===== src/rtl/ifmap_spad_writer_pkg.sv =====
// Shared definitions for the ifmap scratchpad writer: FSM state encoding,
// default sizing and the occupancy-counter width helper.
package ifmap_spad_writer_pkg;

  localparam int unsigned DEF_CONFIG_BIT               = 5;
  localparam int unsigned DEF_IFMAP_SPAD_ADDRESS_WIDTH = 16;
  localparam int unsigned DEF_IFMAP_SPAD_DEPTH         = 12;
  localparam int unsigned DEF_DATA_WIDTH               = 16;

  typedef logic [1:0] state_t;

  localparam state_t IDLE = 2'd0;
  localparam state_t FILL = 2'd1;
  localparam state_t DONE = 2'd2;

  // Bits needed to hold an occupancy of 0..depth inclusive.
  function automatic int unsigned count_width(input int unsigned depth);
    return $clog2(depth + 32'd1);
  endfunction

endpackage


===== src/rtl/ifmap_spad_writer_if.sv =====
// Producer-to-writer element stream (valid/ready).
//   in_valid : producer element valid
//   in_data  : producer element
//   in_ready : writer can accept this cycle
// master = producer side, slave = writer side.
import ifmap_spad_writer_pkg::*;

interface ifmap_spad_writer_if #(
  parameter int unsigned DATA_WIDTH = DEF_DATA_WIDTH
);
  logic                  in_valid;
  logic [DATA_WIDTH-1:0] in_data;
  logic                  in_ready;

  modport master (output in_valid, output in_data, input  in_ready);
  modport slave  (input  in_valid, input  in_data, output in_ready);
endinterface


===== src/rtl/ifmap_spad_writer_wrap_pointer.sv =====
// wrap_pointer: modulo-DEPTH up-counter with enable and synchronous clear.
//   clk, rstn : clock, async active-low reset
//   clr       : synchronous clear to 0 (wins over en)
//   en        : advance by one, DEPTH-1 wraps to 0
//   ptr       : current pointer value (registered)
module wrap_pointer #(
  parameter int unsigned DEPTH = 12,
  parameter int unsigned WIDTH = 16
) (
  input  logic             clk,
  input  logic             rstn,
  input  logic             clr,
  input  logic             en,
  output logic [WIDTH-1:0] ptr
);

  logic [WIDTH-1:0] ptr_q, ptr_d;

  // Next pointer value.
  always_comb begin
    ptr_d = ptr_q;
    if (clr) begin
      ptr_d = '0;
    end else if (en) begin
      ptr_d = (ptr_q == WIDTH'(DEPTH - 1)) ? '0 : ptr_q + WIDTH'(1);
    end
  end

  always_ff @(posedge clk or negedge rstn) begin
    if (!rstn) ptr_q <= '0;
    else       ptr_q <= ptr_d;
  end

  assign ptr = ptr_q;

endmodule


===== src/rtl/ifmap_spad_writer.sv =====
// ifmap_spad_writer: write-side controller for the PE's circular ifmap
// scratchpad. Accepts elements over a valid/ready stream, writes them at a
// wrapping pointer, tracks occupancy against read-side releases and flags
// when a full filter window is resident.
//   clk, rstn     : clock, async active-low reset
//   filter_size   : filter row length, sampled on start
//   ifmap_size    : elements to write in this row, sampled on start
//   start         : one-cycle pulse, begins a row (IDLE only)
//   if_clear      : synchronous flush of pointer, occupancy and row progress
//   in_if         : element stream (slave side)
//   rd_release    : read side slid its window by one, frees oldest entry
//   spad_wen/waddr/wdata : registered spad write port
//   count         : resident entries
//   window_ready  : a full filter window is resident
//   full          : spad holds DEPTH entries
//   row_done      : pulse, last element of the row written
//   err           : sticky misuse flag (only with IFMAP_SPAD_WR_CHECK_EN)
// Optional build macro: IFMAP_SPAD_WR_CHECK_EN.
module ifmap_spad_writer
  import ifmap_spad_writer_pkg::*;
#(
  parameter int unsigned CONFIG_BIT               = DEF_CONFIG_BIT,
  parameter int unsigned IFMAP_SPAD_ADDRESS_WIDTH = DEF_IFMAP_SPAD_ADDRESS_WIDTH,
  parameter int unsigned IFMAP_SPAD_DEPTH         = DEF_IFMAP_SPAD_DEPTH,
  parameter int unsigned DATA_WIDTH               = DEF_DATA_WIDTH,
  localparam int unsigned COUNT_W                 = count_width(IFMAP_SPAD_DEPTH)
) (
  input  logic                                clk,
  input  logic                                rstn,
  input  logic [CONFIG_BIT-1:0]               filter_size,
  input  logic [CONFIG_BIT-1:0]               ifmap_size,
  input  logic                                start,
  input  logic                                if_clear,
  ifmap_spad_writer_if.slave                  in_if,
  input  logic                                rd_release,
  output logic                                spad_wen,
  output logic [IFMAP_SPAD_ADDRESS_WIDTH-1:0] spad_waddr,
  output logic [DATA_WIDTH-1:0]               spad_wdata,
  output logic [COUNT_W-1:0]                  count,
  output logic                                window_ready,
  output logic                                full,
  output logic                                row_done
`ifdef IFMAP_SPAD_WR_CHECK_EN
  ,
  output logic                                err
`endif
);

  state_t                              state_q, state_d;
  logic [CONFIG_BIT-1:0]               filter_size_q, filter_size_d;
  logic [CONFIG_BIT-1:0]               ifmap_size_q, ifmap_size_d;
  logic [CONFIG_BIT-1:0]               written_q, written_d;
  logic [COUNT_W-1:0]                  count_q, count_d;
  logic                                spad_wen_q, spad_wen_d;
  logic [IFMAP_SPAD_ADDRESS_WIDTH-1:0] spad_waddr_q, spad_waddr_d;
  logic [DATA_WIDTH-1:0]               spad_wdata_q, spad_wdata_d;
  logic                                row_done_q, row_done_d;

  logic [IFMAP_SPAD_ADDRESS_WIDTH-1:0] wptr;
  logic                                full_c;
  logic                                in_ready_c;
  logic                                hs_c;
  logic                                rel_c;

  // Full is a compare on the registered count, so a same-cycle release
  // cannot reopen in_ready; a flush cycle never accepts.
  assign full_c     = (count_q == COUNT_W'(IFMAP_SPAD_DEPTH));
  assign in_ready_c = (state_q == FILL) && !full_c && !if_clear;
  assign hs_c       = in_if.in_valid && in_ready_c;
  assign rel_c      = rd_release && (count_q != '0);

  wrap_pointer #(
    .DEPTH (IFMAP_SPAD_DEPTH),
    .WIDTH (IFMAP_SPAD_ADDRESS_WIDTH)
  ) u_wptr (
    .clk  (clk),
    .rstn (rstn),
    .clr  (if_clear),
    .en   (hs_c),
    .ptr  (wptr)
  );

  // Next-state, occupancy and write-port logic.
  always_comb begin
    state_d       = state_q;
    filter_size_d = filter_size_q;
    ifmap_size_d  = ifmap_size_q;
    written_d     = written_q;
    count_d       = count_q;
    row_done_d    = 1'b0;
    spad_wen_d    = hs_c;
    spad_waddr_d  = hs_c ? wptr : spad_waddr_q;
    spad_wdata_d  = hs_c ? in_if.in_data : spad_wdata_q;

    if (if_clear) begin
      state_d   = IDLE;
      written_d = '0;
      count_d   = '0;
    end else begin
      unique case ({hs_c, rel_c})
        2'b10:   count_d = count_q + COUNT_W'(1);
        2'b01:   count_d = count_q - COUNT_W'(1);
        default: count_d = count_q;
      endcase

      unique case (state_q)
        IDLE: begin
          if (start) begin
            filter_size_d = filter_size;
            ifmap_size_d  = ifmap_size;
            written_d     = '0;
            if (ifmap_size == '0) begin
              state_d    = DONE;
              row_done_d = 1'b1;
            end else begin
              state_d = FILL;
            end
          end
        end
        FILL: begin
          if (hs_c) begin
            written_d = written_q + CONFIG_BIT'(1);
            if (written_d == ifmap_size_q) begin
              row_done_d = 1'b1;
              state_d    = DONE;
            end
          end
        end
        DONE: begin
          if (count_q == '0) state_d = IDLE;
        end
        default: state_d = IDLE;
      endcase
    end
  end

  always_ff @(posedge clk or negedge rstn) begin
    if (!rstn) begin
      state_q       <= IDLE;
      filter_size_q <= '0;
      ifmap_size_q  <= '0;
      written_q     <= '0;
      count_q       <= '0;
      spad_wen_q    <= 1'b0;
      spad_waddr_q  <= '0;
      spad_wdata_q  <= '0;
      row_done_q    <= 1'b0;
    end else begin
      state_q       <= state_d;
      filter_size_q <= filter_size_d;
      ifmap_size_q  <= ifmap_size_d;
      written_q     <= written_d;
      count_q       <= count_d;
      spad_wen_q    <= spad_wen_d;
      spad_waddr_q  <= spad_waddr_d;
      spad_wdata_q  <= spad_wdata_d;
      row_done_q    <= row_done_d;
    end
  end

`ifdef IFMAP_SPAD_WR_CHECK_EN
  logic err_q, err_d;

  // Sticky misuse flag: underflowing release or an unusable filter size.
  always_comb begin
    err_d = err_q;
    if (if_clear) begin
      err_d = 1'b0;
    end else if ((rd_release && (count_q == '0)) ||
                 (start && ((32'(filter_size) > IFMAP_SPAD_DEPTH) || (filter_size == '0)))) begin
      err_d = 1'b1;
    end
  end

  always_ff @(posedge clk or negedge rstn) begin
    if (!rstn) err_q <= 1'b0;
    else       err_q <= err_d;
  end

  assign err = err_q;
`endif

  // Window needs at least one resident entry so an unloaded size of 0
  // does not report a window out of reset.
  assign window_ready   = (count_q != '0) && (32'(count_q) >= 32'(filter_size_q));
  assign full           = full_c;
  assign count          = count_q;
  assign in_if.in_ready = in_ready_c;
  assign spad_wen       = spad_wen_q;
  assign spad_waddr     = spad_waddr_q;
  assign spad_wdata     = spad_wdata_q;
  assign row_done       = row_done_q;

endmodule


===== src/flat_wrapper.sv =====
// flat-port wrapper written by rule: the top's interface ports become plain ports
module ifmap_spad_writer_flat import ifmap_spad_writer_pkg::*;
#(
  parameter int unsigned CONFIG_BIT               = DEF_CONFIG_BIT,
  parameter int unsigned IFMAP_SPAD_ADDRESS_WIDTH = DEF_IFMAP_SPAD_ADDRESS_WIDTH,
  parameter int unsigned IFMAP_SPAD_DEPTH         = DEF_IFMAP_SPAD_DEPTH,
  parameter int unsigned DATA_WIDTH               = DEF_DATA_WIDTH,
  localparam int unsigned COUNT_W                 = count_width(IFMAP_SPAD_DEPTH)
)
  (clk, rstn, filter_size, ifmap_size, start, if_clear, rd_release, spad_wen, spad_waddr, spad_wdata, count, window_ready, full, row_done, in_if_in_valid, in_if_in_data, in_if_in_ready);
  ifmap_spad_writer_if #(.DATA_WIDTH(DATA_WIDTH)) in_if_i ();
  input  logic clk;
  input  logic rstn;
  input  logic [CONFIG_BIT-1:0] filter_size;
  input  logic [CONFIG_BIT-1:0] ifmap_size;
  input  logic start;
  input  logic if_clear;
  input  logic rd_release;
  output logic spad_wen;
  output logic [IFMAP_SPAD_ADDRESS_WIDTH-1:0] spad_waddr;
  output logic [DATA_WIDTH-1:0] spad_wdata;
  output logic [COUNT_W-1:0] count;
  output logic window_ready;
  output logic full;
  output logic row_done;
  input wire logic [$bits(in_if_i.in_valid)-1:0] in_if_in_valid;
  input wire logic [$bits(in_if_i.in_data)-1:0] in_if_in_data;
  output wire logic [$bits(in_if_i.in_ready)-1:0] in_if_in_ready;
  assign in_if_i.in_valid = in_if_in_valid;
  assign in_if_i.in_data = in_if_in_data;
  assign in_if_in_ready = in_if_i.in_ready;
  ifmap_spad_writer #(.CONFIG_BIT(CONFIG_BIT), .IFMAP_SPAD_ADDRESS_WIDTH(IFMAP_SPAD_ADDRESS_WIDTH), .IFMAP_SPAD_DEPTH(IFMAP_SPAD_DEPTH), .DATA_WIDTH(DATA_WIDTH)) u_core (.clk(clk), .rstn(rstn), .filter_size(filter_size), .ifmap_size(ifmap_size), .start(start), .if_clear(if_clear), .in_if(in_if_i), .rd_release(rd_release), .spad_wen(spad_wen), .spad_waddr(spad_waddr), .spad_wdata(spad_wdata), .count(count), .window_ready(window_ready), .full(full), .row_done(row_done));
endmodule

===== config.mk =====
export PLATFORM = ihp-sg13g2
export DESIGN_NAME = ifmap_spad_writer_flat
export DESIGN_NICKNAME = d
export VERILOG_FILES = /design/src/rtl/ifmap_spad_writer_pkg.sv /design/src/rtl/ifmap_spad_writer_if.sv /design/src/rtl/ifmap_spad_writer_wrap_pointer.sv /design/src/rtl/ifmap_spad_writer.sv /design/src/flat_wrapper.sv
export SDC_FILE = /design/constraint.sdc
export NUM_CORES = 1
export LEC_CHECK = 0
export ABC_AREA = 1
export BUFFER_PORTS_ARGS = -buffer_cell sg13g2_buf_2
export CAP_MARGIN = 20
export CORE_UTILIZATION = 40
export DETAILED_ROUTE_END_ITERATION = 7
export PLACE_DENSITY = 0.69
export SLEW_MARGIN = 20
export SYNTH_ARGS = -nofsm -noshare
export SYNTH_HDL_FRONTEND = slang
export SYNTH_SLANG_ARGS = --single-unit

===== constraint.sdc =====
create_clock -name clk -period 1.6 [get_ports clk]
set_clock_uncertainty 0.15 [all_clocks]
set_input_delay 0.32 -clock clk [delete_from_list [all_inputs] [get_ports clk]]
set_output_delay 0.32 -clock clk [all_outputs]
set_load 0.005 [all_outputs]

==> results of run 1 <==
[worst max-delay path: stages, from the launching register on]
cell      delay, ns
dfrbpq_1       0.21
nand2_2        0.07
nor3_2         0.11
nand3_1        0.16
inv_1          0.08
nand4_1        0.18
nor3_2         0.15
buf_2          0.12
and2_1         0.10
nor2_1         0.04
nor2_1         0.06
[synthesized netlist by cell type, types with 6 or more instances]
| master | instances |
|---|---|
| dfrbpq_1 | 71 |
| nand3_1 | 14 |
| xor2_1 | 6 |
| nor3_1 | 15 |
| nor2_1 | 30 |
| nand2_1 | 46 |
| buf_1 | 8 |
| inv_1 | 41 |
| mux2_1 | 22 |
| o21ai_1 | 27 |
| a21oi_1 | 12 |
| nand4_1 | 6 |
[kinds of logic (layout without fill, tap and decap cells)]
logic type / after synthesis / in the layout / share of synthesized area (%)
AND/OR/NAND/NOR: 130 / 130 / 18.5
flip-flops: 71 / 71 / 59.4
buffers and inverters: 50 / 188 / 5.05
AO/OA/AOI/OAI: 46 / 46 / 7.52
multiplexers: 22 / 22 / 6.81
XOR/XNOR: 11 / 11 / 2.72
[per-layer routing]
layer	part of all wire, %	GRT usage, %	wire (um)
Metal3	49	10.9	5320
Metal2	50	15.0	5460
Metal5	0	0	0
Metal4	1.2	0	129
[stage by stage]
stage | worst slack (ns) | util (%) | hold WS (ns) | TNS [ns]
after floorplan | 0.0151 | - | 0.117 | 0
after global placement | 0.0509 | 47.9 | 0.128 | 0
after detailed placement | -0.0357 | 47.9 | 0.132 | -0.170
after CTS | 0.00500 | 51.1 | 0.00131 | 0
after global routing | -0.0462 | 51.8 | 0.000864 | -0.0656
final | 0.0448 | 51.8 | 0.0189 | 0
[placed cells by master, fill, tap and decap left out, types with 6 or more instances in the layout]
cell type,n
nor3_1,14
nand4_1,6
buf_1,34
nor2_1,28
nand3_1,14
o21ai_1,27
buf_8,16
a21oi_1,12
mux2_1,22
xor2_1,6
inv_1,47
dfrbpq_1,70
buf_2,84
nand2_1,44
[state kept, by name (all words and copies together) (netlist names)]
register,flops
u_core.row_done,1
u_core.spad_wen,1
u_core.spad_wdata,16
u_core.count,4
u_core.state_q,2
u_core.ifmap_size_q,5
u_core.u_wptr.ptr,16
u_core.filter_size_q,5
u_core.spad_waddr,16
u_core.written_q,5
[report_power, final]
group	switching, mW	internal (mW)
sequential	0.137	2.92
combinational	0.427	0.501
clock	0.476	0.769
[area by class of cell]
cell class | instances | area (um2) | area share [%]
Sequential cell | 71 | 3480 | 47.6
Multi-Input combinational cell | 209 | 2110 | 28.8
Timing Repair Buffer | 121 | 1060 | 14.4
Clock buffer | 17 | 392 | 5.36
Inverter | 41 | 229 | 3.13
Clock inverter | 9 | 49.0 | 0.670
[worst max path at each step]
stage | startpoint | to | cells after the start
CTS | u_core.u_wptr.ptr[2]$_DFFE_PN0P_ | u_core.u_wptr.ptr[12]$_DFFE_PN0P_ | 10
detailed placement | if_clear | u_core.u_wptr.ptr[12]$_DFFE_PN0P_ | 10
global placement | if_clear | u_core.spad_wdata[8]$_DFFE_PN0P_ | 8
finish | u_core.u_wptr.ptr[0]$_DFFE_PN0P_ | u_core.u_wptr.ptr[12]$_DFFE_PN0P_ | 10
floorplan | if_clear | u_core.u_wptr.ptr[13]$_DFFE_PN0P_ | 10
global route | u_core.u_wptr.ptr[0]$_DFFE_PN0P_ | u_core.u_wptr.ptr[12]$_DFFE_PN0P_ | 10
[what timing repair did]
item / 4_1_cts / 5_1_grt
hold buffers: 1 / 1
setup buffers: 0 / 5
pin swaps: 1 / 3
resized for setup: 0 / 15
setup endpoints to repair: 1 / 31
hold endpoints to repair: 1 / 1
==> results, run 1 <==
- Dividing the final minimum period by the clock period gives between 90% and 100%.
- The number of flip-flops and latches in the synthesized netlist is just over 70.
- The count of nets after finishing is 493.
- The DRC violation count after routing is 0.
- The beginning of the worst register-to-register path is u_core.u_wptr.ptr[0]$_DFFE_PN0P_.
- The checks that failed: max-fanout violations.
- The Yosys warning count is 1.
- In this run the cell area of the synthesized design comes to a little under 6000 um2.
- The flop-to-flop setup slack is 0.04 ns.
- Across the run, the number of max-cap violations was 0.
- The endpoint identified for the worst register-to-register timing path is u_core.u_wptr.ptr[12]$_DFFE_PN0P_.
- For this design the ratio of total power to cell area is about 720 nW/um2.
- In this run, the number of DRC markers left after iteration 0 of detailed routing was around 140.
- The worst hold path passes through 3 cells.
- The flip-flop cell with the highest count after synthesis is dfrbpq_1.
- The max-slew violation count is 0.
- The cell type with the largest total area after synthesis is dfrbpq_1.
- The die is approximately 160 um tall.
- The total leakage power is 470 nW.
- The run finished, with violations left.
- The number of antenna violations at the first check in global routing is 0.
- The floorplan step defined a die boundary enclosing between 20000 and 25000 um2.
- The count of input and output buffers is slightly above 70.
- The critical path is of the reg2reg type.
- Of all nets on the critical path, the largest fanout is 3.
- The worst-case clock buffer depth is 2.
- The root cell of the clock tree is buf_4.
- The final critical-path required period is roughly 1.6 ns.
- After floorplanning, the core was divided into 31 placement rows.
- Setup repair after global routing could not meet its margin everywhere.
- At the pin with the least slew margin, the transition time is roughly 0.27 ns.
- The starting density of the core is between 40% and 50%.
- The count of placed standard cells including taps is 435.
- The number of library cell types mapped by synthesis is 23.
- The count of placed standard cells in the final layout, fillers left out is 468.
- The finished layout cell area is 7310 um2.
- The region available for standard cell placement spans 14100 um2.
- The clock tree from TritonCTS is built.
- The final count of negative-setup-slack endpoints is 0.
- Summed over all layers, the global routing overflow is 0.
- Entering global routing, the biggest net connects 17 pins.
- STA puts the critical path data arrival time at about 1.6 ns.
- The final HPWL from detailed placement is 8.61 mm.
- The area growth from synthesis to layout is 24.8%.
- For this block, the routed nets add up to around 11 mm of wire.
- Cells with a size suffix above 1 make up between 20% and 30% of the layout.
- The number of buffers added by the clock tree synthesis step is 17.
- The classification of the worst-slack hold path is in2reg.
- In the post-synthesis netlist, the biggest area contributors are dfrbpq_1 59%, mux2_1 6.8%, nand2_1 5.7%, o21ai_1 4.2%, inv_1 3.8%.
- In this run the biggest area consumer among cell types represents about three fifths of the synthesized area.
- The critical path endpoint category is a flop.
- The number of max-fanout violations in the final report is 1.
- The number of I/O pins is between 70 and 80.
- Global routing consumed, over all layers together, roughly 6.3% of the routing resources.
- Data on the critical path is required at its endpoint by 1.66 ns.
- The source of the worst hold timing path is ifmap_size[0].
- The number of nets handed over by synthesis was between 300 and 400.
- The clock-pin slew reported for the worst setup and hold paths after clock tree synthesis is approximately 0.03 ns.
- In this run the cell area measured after placement is 6760 um2.
- The number of nets with antenna violations after detailed routing is 0.
- The routed wire length per instance is between 20 and 25 um.
- STA classifies the critical path startpoint as a flop.
- The number of hold violations in the final report is 0.
- The flow inserted 0 tap cells.
- Dividing the detail-routed via count by the number of cells gives ~5.6.
- The headroom to the max-slew limit is between 80 and 90%.
- The worst supply voltage drop on vdd is 10500 uV.
- The synthesized instance count is between 300 and 400.
- The TritonCTS sink count is 71.
- The number of antenna diodes in the final layout is 0.
- The H-tree level count is 4.
- Derived from the worst setup path, the maximum achievable clock frequency is between 600 and 700 MHz.
- Before antenna repair, the detailed router went through 4 iterations.
- The worst register-to-register path has a depth of 10.
- The average footprint of a synthesized cell is approximately 18 um2.
- Clock latency on the worst-skew pair, taken at its later pin, is around 0.33 ns.
- The wire length of the first global-routing pass is 17.5 mm.
- The worst hold path terminates at u_core.ifmap_size_q[0]$_DFFE_PN0P_.
- Counting the fill cells in the layout gives between 700 and 800.
- The die is about 160 um wide.
- For this run, the register share of the synthesized area comes to 59.4%.
- The final estimated routing congestion in global placement is roughly 0.53.
- The number of global-route vias before repair is between 2000 and 3000.
- The total vias in the final route is between 2000 and 3000.
- After layout, the design draws a total of around 5.2 mW.
Power figures use the tool's default switching activity.
==> run 2, diff against run 1 <==
--- a/config.mk
+++ b/config.mk
@@ -8,9 +8,9 @@
 export ABC_AREA = 1
 export BUFFER_PORTS_ARGS = -buffer_cell sg13g2_buf_2
 export CAP_MARGIN = 20
-export CORE_UTILIZATION = 40
+export CORE_UTILIZATION = 49
 export DETAILED_ROUTE_END_ITERATION = 7
-export PLACE_DENSITY = 0.69
+export PLACE_DENSITY = 0.81
 export SLEW_MARGIN = 20
 export SYNTH_ARGS = -nofsm -noshare
 export SYNTH_HDL_FRONTEND = slang
==> results, run 2 (synthesis gave the netlist of run 1 again) <==
- The run finished, with violations left.
- The checks that failed: max-fanout violations.
- Leaving out fill and tap cells, the most frequent cell in the layout is buf_2.
- For this design, the sink count on the clock tree is 71.
- The number of instances on the worst hold path is 3.
- The combinational cell fraction of total power is 18.7%.
- TritonCTS built the clock tree.
- In the layout the commonest cells are 78 x buf_2, 67 x dfrbpq_1, 51 x buf_1, 45 x inv_1, 43 x nand2_1.
- The area growth from synthesis to layout is 28.4%.
- The source of the worst hold timing path is ifmap_size[0].
- The largest individual stage delay along the critical path comes from the cell dfrbpq_2.
- The final HPWL from detailed placement is 8.53 mm.
- The count of placed standard cells including taps is 436.
- The critical path endpoint category is a flop.
- The number of global-route vias before repair was 2883.
- The number of hold violations in the final report came to 0.
- The classification of the worst-slack hold path is in2reg.
- The post-placement setup slack is -0.121 ns.
- Once detail routing completed, the nets flagged for antenna violations numbered 0.
- The detailed router finished its first iteration with roughly 170 violations.
- The flop-to-flop setup slack is between 0.04 and 0.05 ns.
- The total die area is ~21000 um2.
- The headroom to the max-slew limit is 89.6%.
- The delay of the slowest cell on the worst path is between 0.15 and 0.2 ns.
- For the pin with the worst max-slew slack, the measured transition is 0.260 ns.
- The depth of the worst register-to-register path is 11.
- The ratio of cells with drive above 1 in the final layout is 24.5%.
- The share of the core filled with cells is 65.3%.
- The number of filler instances in the final layout is 556.
- The worst-case clock buffer depth is 2.
- The total internal power is 4.22 mW.
- Dividing total power by cell area gives a power density of 706 nW/um2.
- The worst supply voltage drop on vdd is between 7000 and 8000 uV.
- The number of max-fanout violations in the final report came to 1.
- With fillers left out, the area of the finished cells amounts to roughly 7500 um2.
- The number of tap cells added at floorplan is 0.
- The final layout contains about 500 nets.
- At the end of routability-driven placement, the weighted congestion stood at between 0.5 and 0.6.
- The number of antenna violations at the first check in global routing is 0.
- The first global-routing pass estimated ~18 mm of wire.
- For the worst-skew pair, the clock arrives at the later sink with an insertion delay of approximately 0.34 ns.
- Across the run, the number of max-cap violations was 0.
- Setup repair after global routing could not meet its margin everywhere.
- In the global route stage, overall resource usage came out at ~7.4%.
- The highest clock rate is 642 MHz.
- The number of rows created at floorplan is 28.
- The max-slew violation count is 0.
- Of the total power, registers draw 57.7%.
- Dividing the detail-routed via count by the number of cells gives 5.86.
- The number of I/O pins is 73.
- The largest fanout on the critical path is 3.
- The worst setup slack after layout is around 0.043 ns.
- In this run the horizontal extent of the chip is around 140 um.
- In this run the clock root is driven by a buf_4.
- The count of placed standard cells in the final layout, fillers left out is approximately 490.
- Setup violations remaining at the end of the flow were counted as 0.
- The routed design has around 11 mm of wire.
- The DRC violation count after routing is 0.
- The end point of the worst hold path is u_core.ifmap_size_q[0]$_DFFE_PN0P_.
- CTS built an H-tree with a depth of 4.
- The count of inserted antenna diode cells is 0.
- Summing all multi-input logic gate instances after layout gives ~2100 um2.
- The worst register-to-register path begins at u_core.u_wptr.ptr[0]$_DFFE_PN0P_.
- The area of the core is between 10000 and 15000 um2.
- At the worst endpoint, the required time is 1.67 ns.
- The maximum number of pins on one net before global-route repair is 17.
- Summing all flip-flop and latch instances after layout gives ~3500 um2.
- The total overflow left after global routing is 0.
- The die height is approximately 140 um.
- Once the floorplan was initialized, standard cells occupied slightly above 50% of the core.
- The number of clock buffers added by TritonCTS is 17.
- Net switching is about a fifth of the power.
- The routed wire length per instance is between 20 and 25 um.
- Walking the worst path, the cells encountered are nand2_2, nor3_2, nand3_1, buf_2, inv_2, nand4_1, nor3_2, buf_2, and2_1, buf_2, nor3_2.
- The analysis attributes to cell leakage a power of slightly above 300 nW.
- The switching power is about 1.1 mW.
- The final critical-path required period is 1.56 ns.
- The cell area reported after detailed placement is between 6000 and 7000 um2.
- The worst hold slack is between 0.02 and 0.025 ns.
- The count of input and output buffers is 72.
- The worst path uses between 90% and 100% of the clock period.
- The setup path with the least slack is of type reg2reg.
- The endpoint identified for the worst register-to-register timing path is u_core.u_wptr.ptr[11]$_DFFE_PN0P_.
- Clock-pin slew was measured on the worst setup and hold paths at roughly 0.030 ns.
- STA classifies the critical path startpoint as a flop.
- The clock network is responsible for a little under a quarter of the overall power.
- The number of iterations in the first detailed-routing pass is 4.
- The endpoint arrival time on the critical path is approximately 1.6 ns.
- Detailed routing inserted a total of around 2800 vias.
run 2: per-stage QoR:
step	setup TNS [ns]	total power [mW]
floorplan	0	3.56
global placement	0	3.94
detailed placement	-0.570	3.99
CTS	0	5.27
global route	-0.208	5.53
finish	0	5.31
run 2: layout make-up:
cell class	count	area share, %
Clock inverter	9	0.651
Timing Repair Buffer	138	16.3
Clock buffer	17	5.21
Inverter	41	3.09
Multi-Input combinational cell	209	28.4
Sequential cell	71	46.3
run 2: worst max path at each step:
stage          cells past startpoint                        startpoint                                 to
2_1_floorplan                     10                          if_clear  u_core.u_wptr.ptr[13]$_DFFE_PN0P_
3_3_place_gp                       7                          if_clear  u_core.spad_wdata[14]$_DFFE_PN0P_
3_5_place_dp                      10                          if_clear  u_core.u_wptr.ptr[12]$_DFFE_PN0P_
4_1_cts                           10  u_core.u_wptr.ptr[0]$_DFFE_PN0P_  u_core.u_wptr.ptr[12]$_DFFE_PN0P_
5_1_grt                           11  u_core.u_wptr.ptr[0]$_DFFE_PN0P_  u_core.u_wptr.ptr[12]$_DFFE_PN0P_
6_report                          11  u_core.u_wptr.ptr[0]$_DFFE_PN0P_  u_core.u_wptr.ptr[11]$_DFFE_PN0P_
run 2: per-layer routing:
metal   vias up  global-route usage (%)  wire [um]
Metal1     1453                       -          -
Metal2     1323                    18.2       5750
Metal3       68                    12.2       5330
Metal4        0                       0        367
Metal5        -                       0          0
run 2: power groups by stage:
stage | registers, mW | clock network, mW | logic (mW)
global route | 3.09 | 1.35 | 1.09
finish | 3.06 | 1.26 | 0.992
floorplan | 3.07 | 0 | 0.497
CTS | 3.06 | 1.28 | 0.935
global placement | 3.07 | 0 | 0.875
detailed placement | 3.08 | 0 | 0.910
run 2: worst max-delay path, delay by kind of cell, from the launching register on:
family        cells  cell delay, ns
buf+inv           4            0.35
flops             1            0.19
simple gates      7            0.74
run 2: repair_timing:
action / 4_1_cts / 5_1_grt
endpoints found under the setup margin: 3 / 24
hold buffers: 1 / 6
setup buffers: 2 / 14
resized for setup: 2 / 26
pin swaps: 3 / 12
hold endpoints to repair: 1 / 6
==> run 3, diff against run 2 <==
--- a/config.mk
+++ b/config.mk
@@ -11,6 +11,7 @@
 export CORE_UTILIZATION = 49
 export DETAILED_ROUTE_END_ITERATION = 7
 export PLACE_DENSITY = 0.81
+export RECOVER_POWER = 100
 export SLEW_MARGIN = 20
 export SYNTH_ARGS = -nofsm -noshare
 export SYNTH_HDL_FRONTEND = slang
==> results, run 3 (synthesis gave the netlist of run 1 again) <==
- The routed wire length per instance is 23.5 um.
- STA puts the critical path data required time at ~1.7 ns.
- The Metal3 routed wirelength is around 5.3 mm.
- The number of iterations in the first detailed-routing pass is 4.
- The headroom to the max-slew limit is approximately nine tenths.
- The classification of the worst-slack hold path is in2reg.
- The clock group share of total power is about a quarter.
- The starting density of the core is approximately half.
- The number of nets with antenna violations after detailed routing is 0.
- The worst-case clock buffer depth is 2.
- In the final layout, the share of cells above drive strength 1 is 16.7%.
- The clock latency at the later pin of the worst-skew pair is between 0.3 and 0.4 ns.
- The largest fanout on the critical path is 3.
- Entering global routing, the biggest net connects 17 pins.
- Setup repair after global routing could not meet its margin everywhere.
- STA classifies the critical path startpoint as a flop.
- OpenSTA, run right after detailed placement, puts the worst setup slack at -0.121 ns.
- The internal power of the cells totals 4.17 mW.
- Across the VDD grid, the largest voltage drop is slightly above 7000 uV.
- After routing the design area is about 7500 um2.
- From bottom edge to top edge, the die measures roughly 140 um.
- Hold is met by roughly 0.021 ns.
- TritonCTS created 17 clock buffers.
- The TritonCTS sink count is ~70.
- The total wire length after detailed routing is around 11 mm.
- After clock tree synthesis, the clock-pin slew on the worst setup and hold paths is roughly 0.03 ns.
- The number of hold violations in the final report is 0.
- From left edge to right edge, the die measures between 100 and 150 um.
- Setup violations remaining at the end of the flow were counted as 0.
- Counting tap cells, the placed design contains a total of between 400 and 500 instances.
- The placed instances occupy a cell area of ~6800 um2.
- The clock tree from TritonCTS is built.
- The count of input and output buffers is just over 70.
- Tap insertion was completed with 0 tapcells.
- Sequential cells burn about 58% of the power.
- The most common cell after layout, fill and taps aside is buf_1.
- The endpoint arrival time on the critical path is 1.63 ns.
- The routed design could run at a clock period as short as approximately 1.6 ns.
- The DRC marker count from the first detailed-route iteration is 120.
- In this run switching power makes up 20.6% of total power.
- The total leakage power is around 300 nW.
- After the flow finishes, the layout carries non-filler instances totaling a little under 500.
- Per report_power, the combinational group accounts for between 10% and 20% of the total.
- In this run the count of I/O pins placed on the die edge is between 70 and 80.
- Summed over all layers, the global routing overflow is 0.
- The tool flagged a number of max-cap violations equal to 0.
- For the pin with the worst max-slew slack, the measured transition is ~0.26 ns.
- The critical path endpoint category is a flop.
- The area of the core is approximately 12000 um2.
- The routed layout has roughly 2800 vias.
- The area growth from synthesis to layout is 27.2%.
- The max-slew violation count was 0.
- The critical path is of the reg2reg type.
- The final HPWL from detailed placement is ~8.5 mm.
- The switching power is approximately 1.1 mW.
- The number of global-route vias before repair is between 2000 and 3000.
- In the layout the commonest cells are 89 x buf_1, 67 x dfrbpq_1, 45 x inv_1, 43 x nand2_1, 41 x buf_2.
- The final reports fail on max-fanout violations.
- At the end of the flow, the number of nets in the layout was a little over 500.
- The first global-routing pass estimated roughly 18 mm of wire.
- In the finished design, the share of the clock period the worst path needs comes to between 90% and 100%.
- The total power draw is 5.25 mW.
- The run finished, with violations left.
- The number of max-fanout violations in the final report is 1.
- The final estimated routing congestion in global placement is ~0.54.
- The average via count per standard cell is ~5.8.
- The number of antenna violations at the first check in global routing is 0.
- The H-tree was split into 4 levels.
- The count of inserted antenna diode cells is 0.
- The power per cell area is roughly 700 nW/um2.
- The total die area is around 21000 um2.
- The root cell of the clock tree is buf_4.
- The routed design uses approximately 400 um of Metal4 wire.
- Derived from the worst setup path, the maximum achievable clock frequency is 640 MHz.
- The DRC violation count after routing is 0.
- Across all setup checks in the final design, the least slack found is between 0.03 and 0.04 ns.
- The number of rows created at floorplan is 28.
- After detailed routing, the wire length on Metal2 is around 5.8 mm.
- The overall track demand over capacity in global routing is 7.41%.
==> run 3: final timing paths <==
check | start | endpoint | slack [ns] | depth (start not counted)
setup reg to reg | u_core.u_wptr.ptr[0]$_DFFE_PN0P_ | u_core.u_wptr.ptr[11]$_DFFE_PN0P_ | 0.04 | 11
min in group asynchronous | rstn | u_core.filter_size_q[0]$_DFFE_PN0P_ | 0.17 | 1
hold reg to reg | u_core.spad_waddr[1]$_DFFE_PN0P_ | u_core.spad_waddr[1]$_DFFE_PN0P_ | 0.14 | 2
hold / removal | ifmap_size[0] | u_core.ifmap_size_q[0]$_DFFE_PN0P_ | 0.02 | 3
setup / recovery | u_core.u_wptr.ptr[0]$_DFFE_PN0P_ | u_core.u_wptr.ptr[11]$_DFFE_PN0P_ | 0.04 | 11
max in group asynchronous | rstn | u_core.spad_wdata[11]$_DFFE_PN0P_ | 0.62 | 3
==> run 3: layer usage <==
layer | track usage (%) | vias up | share of wire [%]
Metal5 | 0 | - | 0
Metal4 | 0 | 0 | 3.5
Metal3 | 12.2 | 66 | 46
Metal2 | 18.2 | 1295 | 50
Metal1 | - | 1452 | -
==> run 3: critical path, stage by stage, from the launching register on <==
cell	delay, ns
dfrbpq_2	0.19
nand2_2	0.07
nor3_2	0.11
nand3_1	0.10
buf_2	0.12
inv_2	0.04
nand4_1	0.18
nor3_2	0.16
buf_2	0.11
and2_1	0.10
buf_2	0.08
nor3_2	0.03
==> run 3: per-stage QoR <==
stage	util, %	setup TNS, ns
after floorplan	-	0
after CTS	62.8	0
after global placement	58.6	0
after detailed placement	58.6	-0.570
final	64.6	0
after global routing	64.6	-0.208
==> run 3: final cells by class <==
cell class	instances	area [um2]
clock inverter	9	49.0
clock buffer	17	392
fill	574	4080
sequential	71	3490
timing repair buffer	138	1160
inverter	41	232
multi-input combinational	209	2140
==> run 3: power by group through the flow <==
stage                     logic (mW)  clock network, mW  registers (mW)
final                          0.942               1.25            3.06
after global routing            1.04               1.35            3.09
after CTS                      0.935               1.28            3.06
after detailed placement       0.910                  0            3.08
after global placement         0.875                  0            3.07
after floorplan                0.497                  0            3.07
==> run 3: timing repair <==
item,4_1_cts,5_1_grt
hold buffers,1,6
gates resized for setup,2,26
pin swaps,3,12
endpoints found under the setup margin,3,24
endpoints found under the hold margin,1,6
setup buffers,2,14
